[config.mk]
export PLATFORM = asap7
export DESIGN_NAME = spi_bus_arbiter
export DESIGN_NICKNAME = d
export VERILOG_FILES = /design/src/rtl/spi_arb_pkg.sv /design/src/rtl/spi_bus_arbiter_rr_arbiter.sv /design/src/rtl/spi_bus_arbiter.sv
export SDC_FILE = /design/constraint.sdc
export NUM_CORES = 1
export LEC_CHECK = 0
export BUFFER_PORTS_ARGS = -buffer_cell BUFx2_ASAP7_75t_R
export CORE_ASPECT_RATIO = 1.5
export CORE_MARGIN = 1.5
export CORE_UTILIZATION = 60
export CORNER = WC
export DETAILED_ROUTE_END_ITERATION = 8
export PLACE_DENSITY_LB_ADDON = 0.1
export SYNTH_ARGS = -nofsm -noshare
export SYNTH_HDL_FRONTEND = slang
export SYNTH_SLANG_ARGS = --single-unit
[constraint.sdc]
# times in ps, capacitances in fF
create_clock -name clk -period 772 [get_ports clk]
set_clock_uncertainty 5 [all_clocks]
set_input_delay 77.2 -clock clk [delete_from_list [all_inputs] [get_ports clk]]
set_output_delay 77.2 -clock clk [all_outputs]
set_load 1 [all_outputs]
[src/rtl/spi_arb_pkg.sv]
// Shared definitions for the SPI bus arbiter: FSM states, default timing
// constants and the counter width helper.
package spi_arb_pkg;

  typedef enum logic [2:0] {
    ST_IDLE     = 3'd0,
    ST_SETUP    = 3'd1,
    ST_WAIT_RDY = 3'd2,
    ST_START    = 3'd3,
    ST_WAIT_HI  = 3'd4,
    ST_WAIT_LO  = 3'd5,
    ST_HOLD     = 3'd6,
    ST_GAP      = 3'd7
  } arb_state_e;

  localparam int DEF_SETUP_CYC   = 4;
  localparam int DEF_HOLD_CYC    = 4;
  localparam int DEF_GAP_CYC     = 2;
  localparam int DEF_TIMEOUT_CYC = 1023;

  // Bits needed to hold any value 0..max_val.
  function automatic int cnt_w(input int max_val);
    return (max_val < 2) ? 1 : $clog2(max_val + 1);
  endfunction

endpackage

[src/rtl/spi_bus_arbiter_rr_arbiter.sv]
// Combinational round-robin pick: first set request after ptr, with wrap.
module rr_arbiter #(
  parameter int NUM_REQ = 2,
  parameter int IDX_W   = 1
) (
  input  logic [NUM_REQ-1:0] req,
  input  logic [IDX_W-1:0]   ptr,
  output logic [NUM_REQ-1:0] gnt,
  output logic [IDX_W-1:0]   idx,
  output logic               valid
);

  // Scan ptr+1 .. ptr+NUM_REQ so the last winner has lowest priority.
  always_comb begin
    gnt   = '0;
    idx   = '0;
    valid = 1'b0;
    for (int i = 1; i <= NUM_REQ; i++) begin
      if (!valid && req[(int'(ptr) + i) % NUM_REQ]) begin
        valid = 1'b1;
        gnt[(int'(ptr) + i) % NUM_REQ] = 1'b1;
        idx = IDX_W'((int'(ptr) + i) % NUM_REQ);
      end else begin
        valid = valid;
      end
    end
  end

endmodule

[src/rtl/spi_bus_arbiter.sv]
// Round-robin owner of a shared spi_master: grants one requester per
// transaction, drives SS and the start/busy byte handshake, routes rx bytes.
module spi_bus_arbiter
  import spi_arb_pkg::*;
#(
  parameter int NUM_REQ     = 2,
  parameter int LEN_W       = 4,
  parameter int SETUP_CYC   = DEF_SETUP_CYC,
  parameter int HOLD_CYC    = DEF_HOLD_CYC,
  parameter int GAP_CYC     = DEF_GAP_CYC,
  parameter int TIMEOUT_CYC = DEF_TIMEOUT_CYC
) (
  input  logic                     clk,
  input  logic                     rst,
  input  logic [NUM_REQ-1:0]       req,
  input  logic [NUM_REQ*LEN_W-1:0] req_len,
  input  logic [NUM_REQ*8-1:0]     req_data,
  output logic [NUM_REQ-1:0]       grant,
  output logic [NUM_REQ-1:0]       byte_ack,
  output logic [7:0]               rx_data,
  output logic [NUM_REQ-1:0]       rx_valid,
  output logic [NUM_REQ-1:0]       done,
  output logic [NUM_REQ-1:0]       error,
  output logic                     spi_start,
  output logic [7:0]               spi_data_in,
  input  logic                     spi_busy,
  input  logic                     spi_chip_rdy,
  input  logic [7:0]               spi_data_out,
  output logic                     ss
);

  localparam int IDX_W   = (NUM_REQ > 1) ? $clog2(NUM_REQ) : 1;
  localparam int CNT_MAX = (TIMEOUT_CYC > SETUP_CYC) ?
                           ((TIMEOUT_CYC > HOLD_CYC) ? TIMEOUT_CYC : HOLD_CYC) :
                           ((SETUP_CYC > HOLD_CYC) ? SETUP_CYC : HOLD_CYC);
  localparam int CNT_W   = cnt_w((CNT_MAX > GAP_CYC) ? CNT_MAX : GAP_CYC);

  // SETUP and HOLD are measured SS-edge to start / busy-fall to SS-edge, so
  // the state itself lasts one cycle less (the neighbouring decision cycle
  // makes up the rest). SETUP_CYC and HOLD_CYC must be at least 2.
  localparam logic [CNT_W-1:0] SETUP_END = CNT_W'(SETUP_CYC - 2);
  localparam logic [CNT_W-1:0] HOLD_END  = CNT_W'(HOLD_CYC - 2);
  localparam logic [CNT_W-1:0] GAP_END   = CNT_W'(GAP_CYC - 1);
  localparam logic [CNT_W-1:0] TO_END    = CNT_W'(TIMEOUT_CYC - 1);

  arb_state_e           state_q, state_d;
  logic [CNT_W-1:0]     cnt_q, cnt_d;
  logic [LEN_W-1:0]     rem_q, rem_d;
  logic [IDX_W-1:0]     idx_q, idx_d;
  logic [IDX_W-1:0]     ptr_q, ptr_d;
  logic [NUM_REQ-1:0]   grant_q, grant_d;
  logic [NUM_REQ-1:0]   byte_ack_q, byte_ack_d;
  logic [7:0]           rx_data_q, rx_data_d;
  logic [NUM_REQ-1:0]   rx_valid_q, rx_valid_d;
  logic [NUM_REQ-1:0]   done_q, done_d;
  logic [NUM_REQ-1:0]   error_q, error_d;
  logic                 spi_start_q, spi_start_d;
  logic [7:0]           spi_data_q, spi_data_d;
  logic                 ss_q, ss_d;

  logic [NUM_REQ-1:0]   arb_gnt_s;
  logic [IDX_W-1:0]     arb_idx_s;
  logic                 arb_valid_s;
  logic [LEN_W-1:0]     win_len_s;
  logic [NUM_REQ-1:0]   win_oh_s;
  logic                 abort_s;

  rr_arbiter #(
    .NUM_REQ (NUM_REQ),
    .IDX_W   (IDX_W)
  ) u_rr (
    .req   (req),
    .ptr   (ptr_q),
    .gnt   (arb_gnt_s),
    .idx   (arb_idx_s),
    .valid (arb_valid_s)
  );

  assign win_len_s = req_len[int'(arb_idx_s) * LEN_W +: LEN_W];
  assign win_oh_s  = {{(NUM_REQ-1){1'b0}}, 1'b1} << idx_q;

  // Next-state and registered-output computation.
  always_comb begin
    state_d     = state_q;
    cnt_d       = cnt_q + CNT_W'(1);
    rem_d       = rem_q;
    idx_d       = idx_q;
    ptr_d       = ptr_q;
    grant_d     = grant_q;
    byte_ack_d  = '0;
    rx_data_d   = rx_data_q;
    rx_valid_d  = '0;
    done_d      = '0;
    error_d     = '0;
    spi_start_d = 1'b0;
    spi_data_d  = spi_data_q;
    ss_d        = ss_q;
    abort_s     = 1'b0;

    case (state_q)
      ST_IDLE: begin
        if (arb_valid_s) begin
          idx_d = arb_idx_s;
          ptr_d = arb_idx_s;
          rem_d = win_len_s;
          if (win_len_s == '0) begin
            done_d  = arb_gnt_s;
            state_d = ST_GAP;
          end else begin
            grant_d = arb_gnt_s;
            ss_d    = 1'b0;
            state_d = ST_SETUP;
          end
        end else begin
          state_d = ST_IDLE;
        end
      end
      ST_SETUP: begin
        if (cnt_q == SETUP_END) state_d = ST_WAIT_RDY;
        else                    state_d = ST_SETUP;
      end
      ST_WAIT_RDY: begin
        // Start, ack and tx byte register together so they appear in START.
        if (spi_chip_rdy && !spi_busy) begin
          spi_start_d = 1'b1;
          byte_ack_d  = win_oh_s;
          spi_data_d  = req_data[int'(idx_q) * 8 +: 8];
          state_d     = ST_START;
        end else if (cnt_q == TO_END) begin
          abort_s = 1'b1;
        end else begin
          state_d = ST_WAIT_RDY;
        end
      end
      ST_START: begin
        state_d = ST_WAIT_HI;
      end
      ST_WAIT_HI: begin
        if (spi_busy)               state_d = ST_WAIT_LO;
        else if (cnt_q == TO_END)   abort_s = 1'b1;
        else                        state_d = ST_WAIT_HI;
      end
      ST_WAIT_LO: begin
        if (!spi_busy) begin
          rx_data_d  = spi_data_out;
          rx_valid_d = win_oh_s;
          rem_d      = rem_q - LEN_W'(1);
          if (rem_q == LEN_W'(1)) state_d = ST_HOLD;
          else                    state_d = ST_WAIT_RDY;
        end else if (cnt_q == TO_END) begin
          abort_s = 1'b1;
        end else begin
          state_d = ST_WAIT_LO;
        end
      end
      ST_HOLD: begin
        if (cnt_q == HOLD_END) begin
          ss_d    = 1'b1;
          done_d  = win_oh_s;
          grant_d = '0;
          state_d = ST_GAP;
        end else begin
          state_d = ST_HOLD;
        end
      end
      ST_GAP: begin
        if (cnt_q == GAP_END) state_d = ST_IDLE;
        else                  state_d = ST_GAP;
      end
      default: begin
        ss_d    = 1'b1;
        grant_d = '0;
        state_d = ST_IDLE;
      end
    endcase

    if (abort_s) begin
      ss_d    = 1'b1;
      done_d  = win_oh_s;
      error_d = win_oh_s;
      grant_d = '0;
      state_d = ST_GAP;
    end else begin
      abort_s = 1'b0;
    end

    if (state_d != state_q) cnt_d = '0;
    else                    cnt_d = cnt_d;
  end

  // State and output registers; ptr resets to the last requester so 0 wins first.
  always_ff @(posedge clk or negedge rst) begin
    if (!rst) begin
      state_q     <= ST_IDLE;
      cnt_q       <= '0;
      rem_q       <= '0;
      idx_q       <= '0;
      ptr_q       <= IDX_W'(NUM_REQ - 1);
      grant_q     <= '0;
      byte_ack_q  <= '0;
      rx_data_q   <= 8'h00;
      rx_valid_q  <= '0;
      done_q      <= '0;
      error_q     <= '0;
      spi_start_q <= 1'b0;
      spi_data_q  <= 8'h00;
      ss_q        <= 1'b1;
    end else begin
      state_q     <= state_d;
      cnt_q       <= cnt_d;
      rem_q       <= rem_d;
      idx_q       <= idx_d;
      ptr_q       <= ptr_d;
      grant_q     <= grant_d;
      byte_ack_q  <= byte_ack_d;
      rx_data_q   <= rx_data_d;
      rx_valid_q  <= rx_valid_d;
      done_q      <= done_d;
      error_q     <= error_d;
      spi_start_q <= spi_start_d;
      spi_data_q  <= spi_data_d;
      ss_q        <= ss_d;
    end
  end

  assign grant       = grant_q;
  assign byte_ack    = byte_ack_q;
  assign rx_data     = rx_data_q;
  assign rx_valid    = rx_valid_q;
  assign done        = done_q;
  assign error       = error_q;
  assign spi_start   = spi_start_q;
  assign spi_data_in = spi_data_q;
  assign ss          = ss_q;

endmodule

# Yosys cells after proc, flatten, opt, wreduce, memory -nomap -nowiden
# Cells that the tools add are included.
# totals
word_cells	122
ff_bits	47
input_bits	38
out_inout_bits	28
# op_classes
bitwise	4
n_mux	61
n_reduce_logical	15
magnitude_cmp	4
addsub	4
shifts	3
eq_ne	17
# op_table
cell	count
$mux 3	11
$mux 2	16
$pmux 3 s8	1
$mux 1	23
$shiftx 16x5->8	1
$eq 3x3->1 const B	4
$add 10x1->10 const B	1
$eq 10x1->1 const B	1
$eq 10x10->1 const B	1
$eq 10x2->1 const B	1
$mux 10	1
$ne 3x3->1 const B	3
$mux 4	2
$pmux 2 s2	2
$pmux 4 s2	1
$shiftx 8x4->4	1
$eq 3x2->1 const B	2
$lt 2x3->1 const B	2
$reduce_and 2->1	3
$eq 4x1->1 const B	1
$ge 2x1->1 const B	2
$logic_and 1x1->1	4
$logic_not 4->1	1
$ne 2x2->1 const B	2
other kinds (17)	21

# Logic depth before layout (Yosys ltp)
# Gate-level depths: netlist of run 1.
# depth
word_depth	17
ltp_mapped	9
depth_no_buf	7

# By module
# Synthesis of run 1 repeated with hierarchy kept, for this count alone.
# hier_totals
hier_cells	273
area_unflattened_um2	37.587
# by_module_without_submodules
mod	n_inst	seq_area_each_um2	cells_each	area_each_um2
spi_bus_arbiter	1	17.817	268	37.121
rr_arbiter	1	0.000	5	0.467

# Worst setup path before layout of run 1
# OpenSTA, ideal clock, no wires.
# synth_path
path_kind	register -> register
startpoint	register cnt_q[1]
endpoint	register cnt_q[2]
path_buffers	1
path_stages_with_launch	8
t_required_ps	730.7
setup_time_ps	36.3
t_arrival_ps	448.7
period_less_slack_ps	490.0
setup_slack_ps	282.0
path_cell_list	DFFASRHQNx1 -> OR3x1 -> OR5x1 -> AOI21x1 -> OR5x1 -> AND4x1 -> BUFx6f -> AND4x2
# synth_via
elab_chain_cells	7
word_cells_on_any_way	22
classes_between	add/sub (1); eq/ne (4); mux (17)
# synth_rtl
element	line_no	text
start: declaration	spi_bus_arbiter.sv:47	logic [CNT_W-1:0] cnt_q, cnt_d;
start signal: assignment	spi_bus_arbiter.sv:210	cnt_q <= cnt_d;
$eq 10x10->1	spi_bus_arbiter.sv:129, spi_bus_arbiter.sv:140, spi_bus_arbiter.sv:150	
$mux 3, or another cell as far along	spi_bus_arbiter.sv:150	end else if (cnt_q == TO_END) begin
$mux 3, or another cell as far along	spi_bus_arbiter.sv:144	if (!spi_busy) begin
$pmux 3 s8 or $pmux 1 s3 (tied branches)	spi_bus_arbiter.sv:100	case (state_q)
$mux 3	spi_bus_arbiter.sv:177	if (abort_s) begin
$ne 3x3->1	spi_bus_arbiter.sv:187	if (state_d != state_q) cnt_d = '0;
$mux 10 (*)	spi_bus_arbiter.sv:187	
via cnt_d[2]	spi_bus_arbiter.sv:47	
# Mark *: on every way through the listed nets, which the timed path passes. The rest lies on a longest branch.
# A chain may end at the register's enable or synchronous reset.

# Final worst setup path of run 1
# layout_path
startpoint	register state_q[1]
endpoint	register cnt_q[3]
# layout_via
elab_chain_cells	6
word_cells_on_any_way	19
classes_between	eq/ne (8); mux (10); reduce/logical (1)
# layout_rtl
element	line_no	text
start: declaration	spi_bus_arbiter.sv:46	arb_state_e state_q, state_d;
start signal: assignment	spi_bus_arbiter.sv:209	state_q <= state_d;
$mux 3 (on tied branches)	spi_bus_arbiter.sv:150, spi_bus_arbiter.sv:129, spi_bus_arbiter.sv:140	
$mux 3 (on tied branches)	spi_bus_arbiter.sv:144, spi_bus_arbiter.sv:124, spi_bus_arbiter.sv:139	
$pmux 3 s8	spi_bus_arbiter.sv:100	
$mux 3	spi_bus_arbiter.sv:177	
$ne 3x3->1 (*)	spi_bus_arbiter.sv:187	
$mux 10 (*)	spi_bus_arbiter.sv:187	
via cnt_d[3]	spi_bus_arbiter.sv:47	
# Marked as above.

==> metrics.md, run 1 <==
| Metric | Value |
|---|---|
| Combinational share of power | `51.0%` |
| Post-synthesis register bit count | `47` |
| Tcrit/Tclk final | `79.73%` |
| Sum of negative setup slack | `0 ps` |
| Mapped Cells | `285` |
| Status | `completed` |
| Clock sink count | `47` |
| Wire length on M2 | `246 um` |
| Detailed Routing Iterations Pass 1 | `2` |
| Detailed placer's ending HPWL | `598.4 um` |
| GRT Overall Usage | `7.559%` |
| Leak | `466.5 nW` |
| Share of cells above drive strength 1 | `36.52%` |
| Post-cts sizing count | `0` |
| Core area | `64.04 um2` |
| Initial Util | `61.34%` |
| Fmax | `1625 MHz` |
| Highest-count cells in the layout ignoring fill and taps | `BUFx2, INVx1, DFFASRHQNx1, TIEHIx1` |
| Register area share after synthesis | `45.36%` |
| Syn avg cell area | `0.1378 um2` |
| R2r setup slk | `156 ps` |
| Yosys top cell by area | `DFFASRHQNx1` |
| Crit path kind | `flop to flop` |
| Worst skew pair latency | `85 ps` |
| Setup WS post-layout | `156.5 ps` |
| Synth cell types | `38` |
| CP max stage delay | `138 ps` |
| Die area | `124.0 um2` |
| WP data required | `825 ps` |
| WP buf/inv | `2` |
| RSZ-0062 raised after global routing | `false` |
| Cts hold-fix bufs | `1` |
| Final hold violation count | `0` |
| CTS root buf | `BUFx2` |
| Post-layout util | `75.00%` |
| P&R area growth vs syn | `22.27%` |
| Total power | `227.7 uW` |
| Cells along the critical path | `BUFx2 -> INVx1 -> OR3x1 -> NOR2x1 -> OR4x1 -> OAI21x1 -> AND4x2` |
| Inserted Diodes | `0` |
| Nature of the critical path endpoint | `flop` |
| Worst slack at placement | `170.1 ps` |
| Max-slew headroom | `25.90%` |
| M4 Wirelength | `58 um` |
| CP delay by family, top | `simple AND/OR/NAND/NOR gates` |
| Number of I/O port buffers | `65` |
| Slowest-stage cell, CP | `DFFASRHQNx1` |
| CTS Buf Count | `5` |
| H-Tree Depth | `2` |
| Internal Power | `134.7 uW` |
| M3 WL | `382 um` |
| Crit path time final | `615.5 ps` |
| Post-CTS Repair Setup Buffers | `0` |
| Critical Path AT | `668 ps` |
| Reg-to-reg endpoint | `cnt_q[3]$_DFF_PN0_` |
| Pwr dens | `4741 nW/um2` |
| Tightest Hold Check Type | `input port to async pin` |
| Synth area leaders | `DFFASRHQNx1, INVx1, AND2x2` |
| Setup Viol. Count Final | `0` |
| Clock share of power | `11.0%` |
| Max Cap Viol | `0` |
| Least-Margin Pin Slew | `237.1 ps` |
| Nets@finish | `434` |
| Cell area after synthesis | `39.28 um2` |
| Die W | `9.606 um` |
| Commonest non-fill, non-tap cell in the layout | `BUFx2` |
| Vias per cell | `6.156` |
| Routed len/inst | `1.580 um` |
| CTS tree | `built` |
| Number of global-route vias before repair | `2,869` |
| Total gr overflow | `0` |
| Final Slew Violations | `0` |
| I/O pin cnt | `66` |
| Reg2Reg Depth | `7` |
| CTS Buffer Depth | `2` |
| Maximum VDD drop | `0.001104 V` |
| Ys Warns | `1` |
| Die extent in y | `12.91 um` |
| Detail Route Antenna Nets | `0` |
| Reg2reg start | `state_q[1]$_DFF_PN0_` |
| Worst Path Max Fanout | `12` |
| Rows | `36` |
| Post-route DRC | `0` |
| DR vias | `2,887` |
| Routability Congestion | `0.5263` |
| Switching part of the total | `40.64%` |
| Initial DRC count | `51` |
| CTS clk-pin slew, worst paths | `69 ps` |
| Detailed-route wire length | `741 um` |
| Largest net degree at the start of global routing | `35` |
| Flop pwr share | `38.0%` |
| Filler cells | `371` |
| CP startpoint kind | `flop` |
| Share of the synthesized area in the top cell type | `45.36%` |
| Switching power | `92.55 uW` |
| Global-route wire length before repair | `1226 um` |
-- registers in the layout, summed over array words and instances (netlist names) --
name         flops
cnt_q           10
rx_data          8
spi_data_in      8
rem_q            4
state_q          3
byte_ack         2
done             2
error            2
grant            2
rx_valid         2
idx_q            1
ptr_q            1
spi_start        1
ss               1
-- worst min-delay path, cell delays in order --
cell   delay [ps]
BUFx2          19
BUFx2          23
BUFx2          54
-- layout make-up --
class	count	area, um2	share of cell area, %
Timing Repair Buffer	71	5.176	10.78
Clock inverter	3	0.2333	0.4857
Tie cell	47	2.056	4.281
Inverter	53	2.333	4.857
Tap cell	72	2.100	4.372
Multi-Input combinational cell	171	17.95	37.37
Clock buffer	5	0.3645	0.7590
Sequential cell	47	17.82	37.10
-- power groups by stage --
stage / sequential [mW] / clock (mW) / combinational (mW)
CTS: 0.0867 / 0.0254 / 0.116
global route: 0.0878 / 0.0271 / 0.123
floorplan: 0.0864 / 0 / 0.0958
detailed placement: 0.0884 / 0 / 0.116
finish: 0.0866 / 0.0250 / 0.116
global placement: 0.0879 / 0 / 0.115
-- routing by layer --
layer,part of all wire (%),GRT usage (%),vias to the layer above
M7,0,0,-
M6,0,0,0
M5,7.3,3.502,0
M4,7.8,2.053,52
M3,52,16.42,156
M2,33,14.83,1551
M1,-,-,1128
-- synth_stat cells, drive strengths merged --
| master | n |
|---|---|
| AND3 | 7 |
| INV | 53 |
| OA21 | 4 |
| AO221 | 2 |
| NOR2 | 5 |
| AND2 | 22 |
| AO32 | 3 |
| AO33 | 1 |
| TIEHI | 1 |
| AND4 | 11 |
| OA31 | 1 |
| NAND2 | 21 |
| BUF | 13 |
| AOI21 | 16 |
| OA22 | 1 |
| OR3 | 14 |
| OR4 | 5 |
| AOI211 | 1 |
| OR2 | 4 |
| OA211 | 11 |
| AO31 | 1 |
| NOR3 | 2 |
| AOI22 | 1 |
| AO21 | 23 |
| OAI21 | 6 |
| AO211 | 1 |
| DFFASRHQN | 47 |
| XNOR2 | 1 |
| XOR2 | 4 |
| OR5 | 3 |
-- worst max-delay path by stage --
stage	startpoint	slack, ps	end	cells past startpoint
after floorplan	cnt_q[1]$_DFF_PN0_	282	cnt_q[2]$_DFF_PN0_	7
after global placement	state_q[1]$_DFF_PN0_	181	cnt_q[7]$_DFF_PN0_	7
after detailed placement	state_q[1]$_DFF_PN0_	170	cnt_q[5]$_DFF_PN0_	7
after CTS	state_q[1]$_DFF_PN0_	158	cnt_q[3]$_DFF_PN0_	7
after global routing	state_q[1]$_DFF_PN0_	136	cnt_q[3]$_DFF_PN0_	7
final	state_q[1]$_DFF_PN0_	156	cnt_q[3]$_DFF_PN0_	7
-- per-stage QoR --
stage	cells	hold slack, ps	cell area, um2
2_1_floorplan	331	29.36	41.29
3_3_place_gp	459	78.33	47.28
3_5_place_dp	459	79.65	47.28
4_1_cts	468	0.7586	47.95
5_1_grt	469	20.66	48.03
6_report	469	22.66	48.03
-- kinds of logic (layout without fill, tap and decap cells) --
group	count (synthesis)	in the layout	synth area share [%]
AOI/OAI and AO/OA	72	72	20.94
xor gates and xnor gates	5	5	2.042
buffers and inverters	66	132	8.834
DFF	47	47	45.36
other	1	47	0.1114
and+or+nand+nor	94	94	22.72
No activity file was read; power rests on OpenSTA's default activity.
==> inputs of run 2 (changes only) <==
Settings changed: CORE_UTILIZATION 60 to 55.
Clock period 772 ps to 640 ps, I/O delays scaled along.
==> run 2 against run 1 <==
Sequential share of layout area shrank 0.20 points; global-route usage is essentially flat; via count shrank 0.55%; utilization shrank 4.5 points; first-iteration DRC count grew 22%; routed wire length grew 4.6%; total power grew 23%; clock-buffer cell count grew 1; largest cell class unchanged.
==> metrics.md, run 2 (synthesis gave the netlist of run 1 again) <==
| Metric | Value |
|---|---|
| Rows | `37` |
| CTS clk-pin slew, worst paths | `68 ps` |
| CTS root buf | `BUFx2` |
| H-Tree Depth | `2` |
| Wire length on M2 | `248 um` |
| Post-cts sizing count | `0` |
| Cells along the critical path | `NAND2x1 -> OR4x1 -> INVx2 -> AO21x2 -> OR5x1 -> AND4x1 -> AND4x2` |
| Least-Margin Pin Slew | `237.8 ps` |
| Core area | `68.51 um2` |
| Hold Crit Start | `spi_data_out[0]` |
| Number of global-route vias before repair | `2,904` |
| CP startpoint kind | `flop` |
| Routability Congestion | `0.5082` |
| Commonest non-fill, non-tap cell in the layout | `BUFx2` |
| Critical Path AT | `625 ps` |
| Inserted Diodes | `0` |
| Filler cells | `384` |
| Die area | `132.2 um2` |
| I/O pin cnt | `66` |
| Sum of negative setup slack | `0 ps` |
| CP max stage delay | `143 ps` |
| Detailed Routing Iterations Pass 1 | `3` |
| Tcrit/Tclk final | `89.40%` |
| GRT Overall Usage | `7.541%` |
| M3 WL | `412 um` |
| Setup WS post-layout | `67.84 ps` |
| CTS Buf Count | `5` |
| Maximum VDD drop | `0.001620 V` |
| Cts hold-fix bufs | `1` |
| Total gr overflow | `0` |
| Crit path time final | `572.2 ps` |
| Initial Util | `57.33%` |
| Share of cells above drive strength 1 | `36.68%` |
| Global-route wire length before repair | `1317 um` |
| DR vias | `2,871` |
| Worst Path Max Fanout | `13` |
| Routed len/inst | `1.642 um` |
| M4 Wirelength | `58 um` |
| Worst skew pair latency | `87 ps` |
| Clock sink count | `47` |
| Switching part of the total | `40.25%` |
| Combinational share of power | `49.7%` |
| Tightest Hold Check Type | `input port to flop` |
| Die W | `9.900 um` |
| Number of I/O port buffers | `65` |
| Status | `completed` |
| Post-route DRC | `0` |
| P&R area growth vs syn | `22.94%` |
| WP data required | `693 ps` |
| CTS tree | `built` |
| Nature of the critical path endpoint | `flop` |
| Post-CTS Repair Setup Buffers | `0` |
| Top reg by flops | `cnt_q` |
| Max reg flops | `10` |
| Leak | `472.0 nW` |
| Crit path kind | `flop to flop` |
| Detailed-route wire length | `775 um` |
| CTS Buffer Depth | `2` |
| Nets@finish | `435` |
| Internal Power | `166.5 uW` |
| Total power | `279.5 uW` |
| Final Slew Violations | `0` |
| Flop pwr share | `38.0%` |
| DP Cell Count | `463` |
| Final hold violation count | `0` |
| Die extent in y | `13.35 um` |
| Reg2reg start | `state_q[0]$_DFF_PN0_` |
| CP startpoint | `state_q[0]$_DFF_PN0_` |
| Slowest-stage cell, CP | `DFFASRHQNx1` |
| Highest-count cells in the layout ignoring fill and taps | `BUFx2, INVx1, DFFASRHQNx1, TIEHIx1` |
| Pwr dens | `5789 nW/um2` |
| Detailed placer's ending HPWL | `628.4 um` |
| Clock share of power | `12.3%` |
| Non-filler cells, final | `472` |
| Detail Route Antenna Nets | `0` |
| Largest net degree at the start of global routing | `32` |
| Vias per cell | `6.083` |
| Setup Viol. Count Final | `0` |
| Worst slack at placement | `87.31 ps` |
| Max-slew headroom | `25.68%` |
| Max Cap Viol | `0` |
| Initial DRC count | `62` |
| Fmax | `1748 MHz` |
| Switching power | `112.5 uW` |
| RSZ-0062 raised after global routing | `false` |
[run 2: cell count changes in the layout (fill, tap and decap cells not counted)]
cell and change:
INVx5 +1, INVx3 -2, BUFx2 +1, BUFx8 +1
[run 2: layout make-up]
| type | count | area [um2] | area share [%] |
|---|---|---|---|
| tie | 47 | 2.056 | 4.257 |
| sequential | 47 | 17.82 | 36.90 |
| clock buffer | 6 | 0.5395 | 1.117 |
| tap | 74 | 2.158 | 4.469 |
| inverter | 53 | 2.333 | 4.831 |
| timing repair buffer | 72 | 5.249 | 10.87 |
| multi-input combinational | 171 | 17.95 | 37.17 |
| clock inverter | 2 | 0.1895 | 0.3925 |
[run 2: power groups by stage]
stage	Clock, mW	Combinational (mW)	Sequential (mW)
5_1_grt	0.0377	0.148	0.108
4_1_cts	0.0351	0.140	0.106
2_1_floorplan	0	0.115	0.104
3_3_place_gp	0	0.137	0.108
3_5_place_dp	0	0.139	0.108
6_report	0.0344	0.139	0.106
[run 2: through the flow]
stage               area, um2  utilization [%]  hold WS, ps
floorplan               41.29                -        16.16
global placement        47.49            69.31        77.95
detailed placement      47.49            69.31        79.57
CTS                     48.29            70.48        11.00
global route            48.29            70.48        3.728
finish                  48.29            70.48        13.50
[run 2: layer usage]
layer | share of wire, % | global-route usage [%] | up-vias
M2 | 32 | 14.29 | 1544
M1 | - | - | 1130
M3 | 53 | 16.60 | 151
M4 | 7.5 | 2.235 | 46
M6 | 0 | 0 | 0
M7 | 0 | 0 | -
M5 | 7.2 | 3.538 | 0
[run 2: worst max-delay path: cells and delay by family (launching register included)]
family                 cells  cell delay, ps
AO/OA/AOI/OAI              1              41
AND/OR/NAND/NOR            5             311
buffers and inverters      1              41
flip-flops                 1             143
[run 2: final timing paths]
path / end / slack [ps] / cells after the start
min in group asynchronous: byte_ack[0]$_DFF_PN0_ / 21 / 2
min: rx_data[0]$_DFFE_PN0P_ / 14 / 3
max in group asynchronous: cnt_q[1]$_DFF_PN0_ / 448 / 3
max: cnt_q[8]$_DFF_PN0_ / 68 / 7
min reg2reg: spi_data_in[1]$_DFFE_PN0P_ / 76 / 1
max reg2reg: cnt_q[8]$_DFF_PN0_ / 68 / 7
==> inputs of run 3 (changes only) <==
Settings changed: CELL_PAD_IN_SITES_DETAIL_PLACEMENT from default to 0, CELL_PAD_IN_SITES_GLOBAL_PLACEMENT from default to 2, CORE_UTILIZATION 55 to 36.
==> run 3 against run 2 <==
Worst hold slack worse by 2.8 ps; register-to-register slack better by 12 ps; utilization is 24 points lower; critical path depth stayed put; global-route usage is 1.9 points lower; non-clock buffer count is 1 lower; largest cell class unchanged.
==> metrics.md, run 3 (synthesis gave the netlist of run 1 again) <==
| Metric | Value |
|---|---|
| Status | `completed` |
| Initial Util | `37.30%` |
| Worst Path Max Fanout | `13` |
| H-Tree Depth | `2` |
| WP data required | `691 ps` |
| Cts hold-fix bufs | `0` |
| Setup Viol. Count Final | `0` |
| Crit path kind | `flop to flop` |
| CTS Buf Count | `5` |
| Placed Area | `48.01 um2` |
| Slowest-stage cell, CP | `DFFASRHQNx1` |
| Routability Congestion | `0.5040` |
| Commonest non-fill, non-tap cell in the layout | `BUFx2` |
| Post-route DRC | `0` |
| Detail Route Antenna Nets | `0` |
| RSZ-0062 raised after global routing | `false` |
| Post-layout util | `46.44%` |
| Total power | `285.4 uW` |
| Die area | `182.1 um2` |
| Leak | `475.2 nW` |
| Initial DRC count | `65` |
| Crit path time final | `560.6 ps` |
| Routed len/inst | `1.703 um` |
| Max reg flops | `10` |
| Max Cap Viol | `0` |
| CP startpoint kind | `flop` |
| Detailed-route wire length | `833 um` |
| Hold WS | `10.69 ps` |
| Detailed Routing Iterations Pass 1 | `2` |
| Tcrit/Tclk final | `87.60%` |
| CP delay by family, top | `simple AND/OR/NAND/NOR gates` |
| Number of global-route vias before repair | `2,664` |
| Pwr dens | `5837 nW/um2` |
| Non-filler cells, final | `489` |
| Post-cts sizing count | `0` |
| M4 Wirelength | `35 um` |
| Die extent in y | `15.79 um` |
| Clock sink count | `47` |
| CTS clk-pin slew, worst paths | `43 ps` |
| Nature of the critical path endpoint | `flop` |
| Highest-count cells in the layout ignoring fill and taps | `BUFx2, INVx1, DFFASRHQNx1, TIEHIx1` |
| Vias per cell | `5.808` |
| Final hold violation count | `0` |
| Worst skew pair latency | `85 ps` |
| Detailed placer's ending HPWL | `652.9 um` |
| Core area | `105.3 um2` |
| I/O pin cnt | `66` |
| Least-Margin Pin Slew | `245.0 ps` |
| Largest net degree at the start of global routing | `33` |
| Fmax | `1784 MHz` |
| Design area | `48.90 um2` |
| Filler cells | `626` |
| Highest routed metal layer | `M5` |
| Cells along the critical path | `NAND2x1 -> OR4x1 -> INVx2 -> AO21x2 -> OR5x1 -> AND4x1 -> AND4x2` |
| WP buf/inv | `1` |
| Wire length on M2 | `324 um` |
| Top reg by flops | `cnt_q` |
| Sum of negative setup slack | `0 ps` |
| Worst slack at placement | `83.10 ps` |
| Number of I/O port buffers | `65` |
| Max-slew headroom | `23.44%` |
| Die W | `11.53 um` |
| DP Cell Count | `481` |
| Global-route wire length before repair | `1321 um` |
| GRT Overall Usage | `5.612%` |
| M3 WL | `421 um` |
| Nets@finish | `434` |
| Rows | `46` |
| Share of cells above drive strength 1 | `36.52%` |
| Maximum VDD drop | `0.001671 V` |
| CTS Buffer Depth | `2` |
| Tightest Hold Check Type | `input port to async pin` |
| Inserted Diodes | `0` |
| CP max stage delay | `138 ps` |
| Total gr overflow | `0` |
| Final Slew Violations | `0` |
| Setup WS post-layout | `79.37 ps` |
| Post-CTS Repair Setup Buffers | `0` |
| DR vias | `2,840` |
| P&R area growth vs syn | `24.50%` |
| CTS root buf | `BUFx4` |
| Critical Path AT | `612 ps` |
| CTS tree | `built` |
-- run 3: cell count changes in the layout (fill, tap and decap cells not counted) --
cell	before	now
BUFx10	0	1
BUFx2	77	71
BUFx4	0	5
BUFx8	1	0
INVx4	1	2
INVx5	1	0
-- run 3: report_power, final --
part / total, mW / switching (mW) / internal (mW)
registers: 0.106 / 0.0174 / 0.0881
logic: 0.139 / 0.0726 / 0.0664
clock network: 0.0404 / 0.0229 / 0.0175
-- run 3: area by class of cell --
type	instances	area [um2]	share of cell area, %
multi-input cells	171	17.95	36.70
clock buffers	6	0.7144	1.461
flip-flops and latches	47	17.82	36.43
repair buffers	71	5.176	10.58
clock inverters	2	0.1750	0.3578
inverters	53	2.333	4.770
tie cells	47	2.056	4.204
well taps	92	2.683	5.486
-- run 3: path summary, 6_finish.rpt --
| check | startpoint | end | slack [ps] | cells after the start |
|---|---|---|---|---|
| max in group asynchronous | rst | cnt_q[3]$_DFF_PN0_ | 464 | 2 |
| min | rst | spi_data_in[3]$_DFFE_PN0P_ | 11 | 1 |
| min reg2reg | spi_data_in[4]$_DFFE_PN0P_ | spi_data_in[4]$_DFFE_PN0P_ | 77 | 1 |
| max reg2reg | state_q[0]$_DFF_PN0_ | cnt_q[7]$_DFF_PN0_ | 79 | 7 |
| min in group clk | spi_data_out[6] | rx_data[6]$_DFFE_PN0P_ | 22 | 3 |
| max | state_q[0]$_DFF_PN0_ | cnt_q[7]$_DFF_PN0_ | 79 | 7 |
-- run 3: layer usage --
layer / track usage, % / up-vias
M1: - / 1128
M6: 0 / 0
M5: 2.427 / 0
M7: 0 / -
M4: 1.407 / 45
M2: 11.79 / 1562
M3: 11.68 / 105
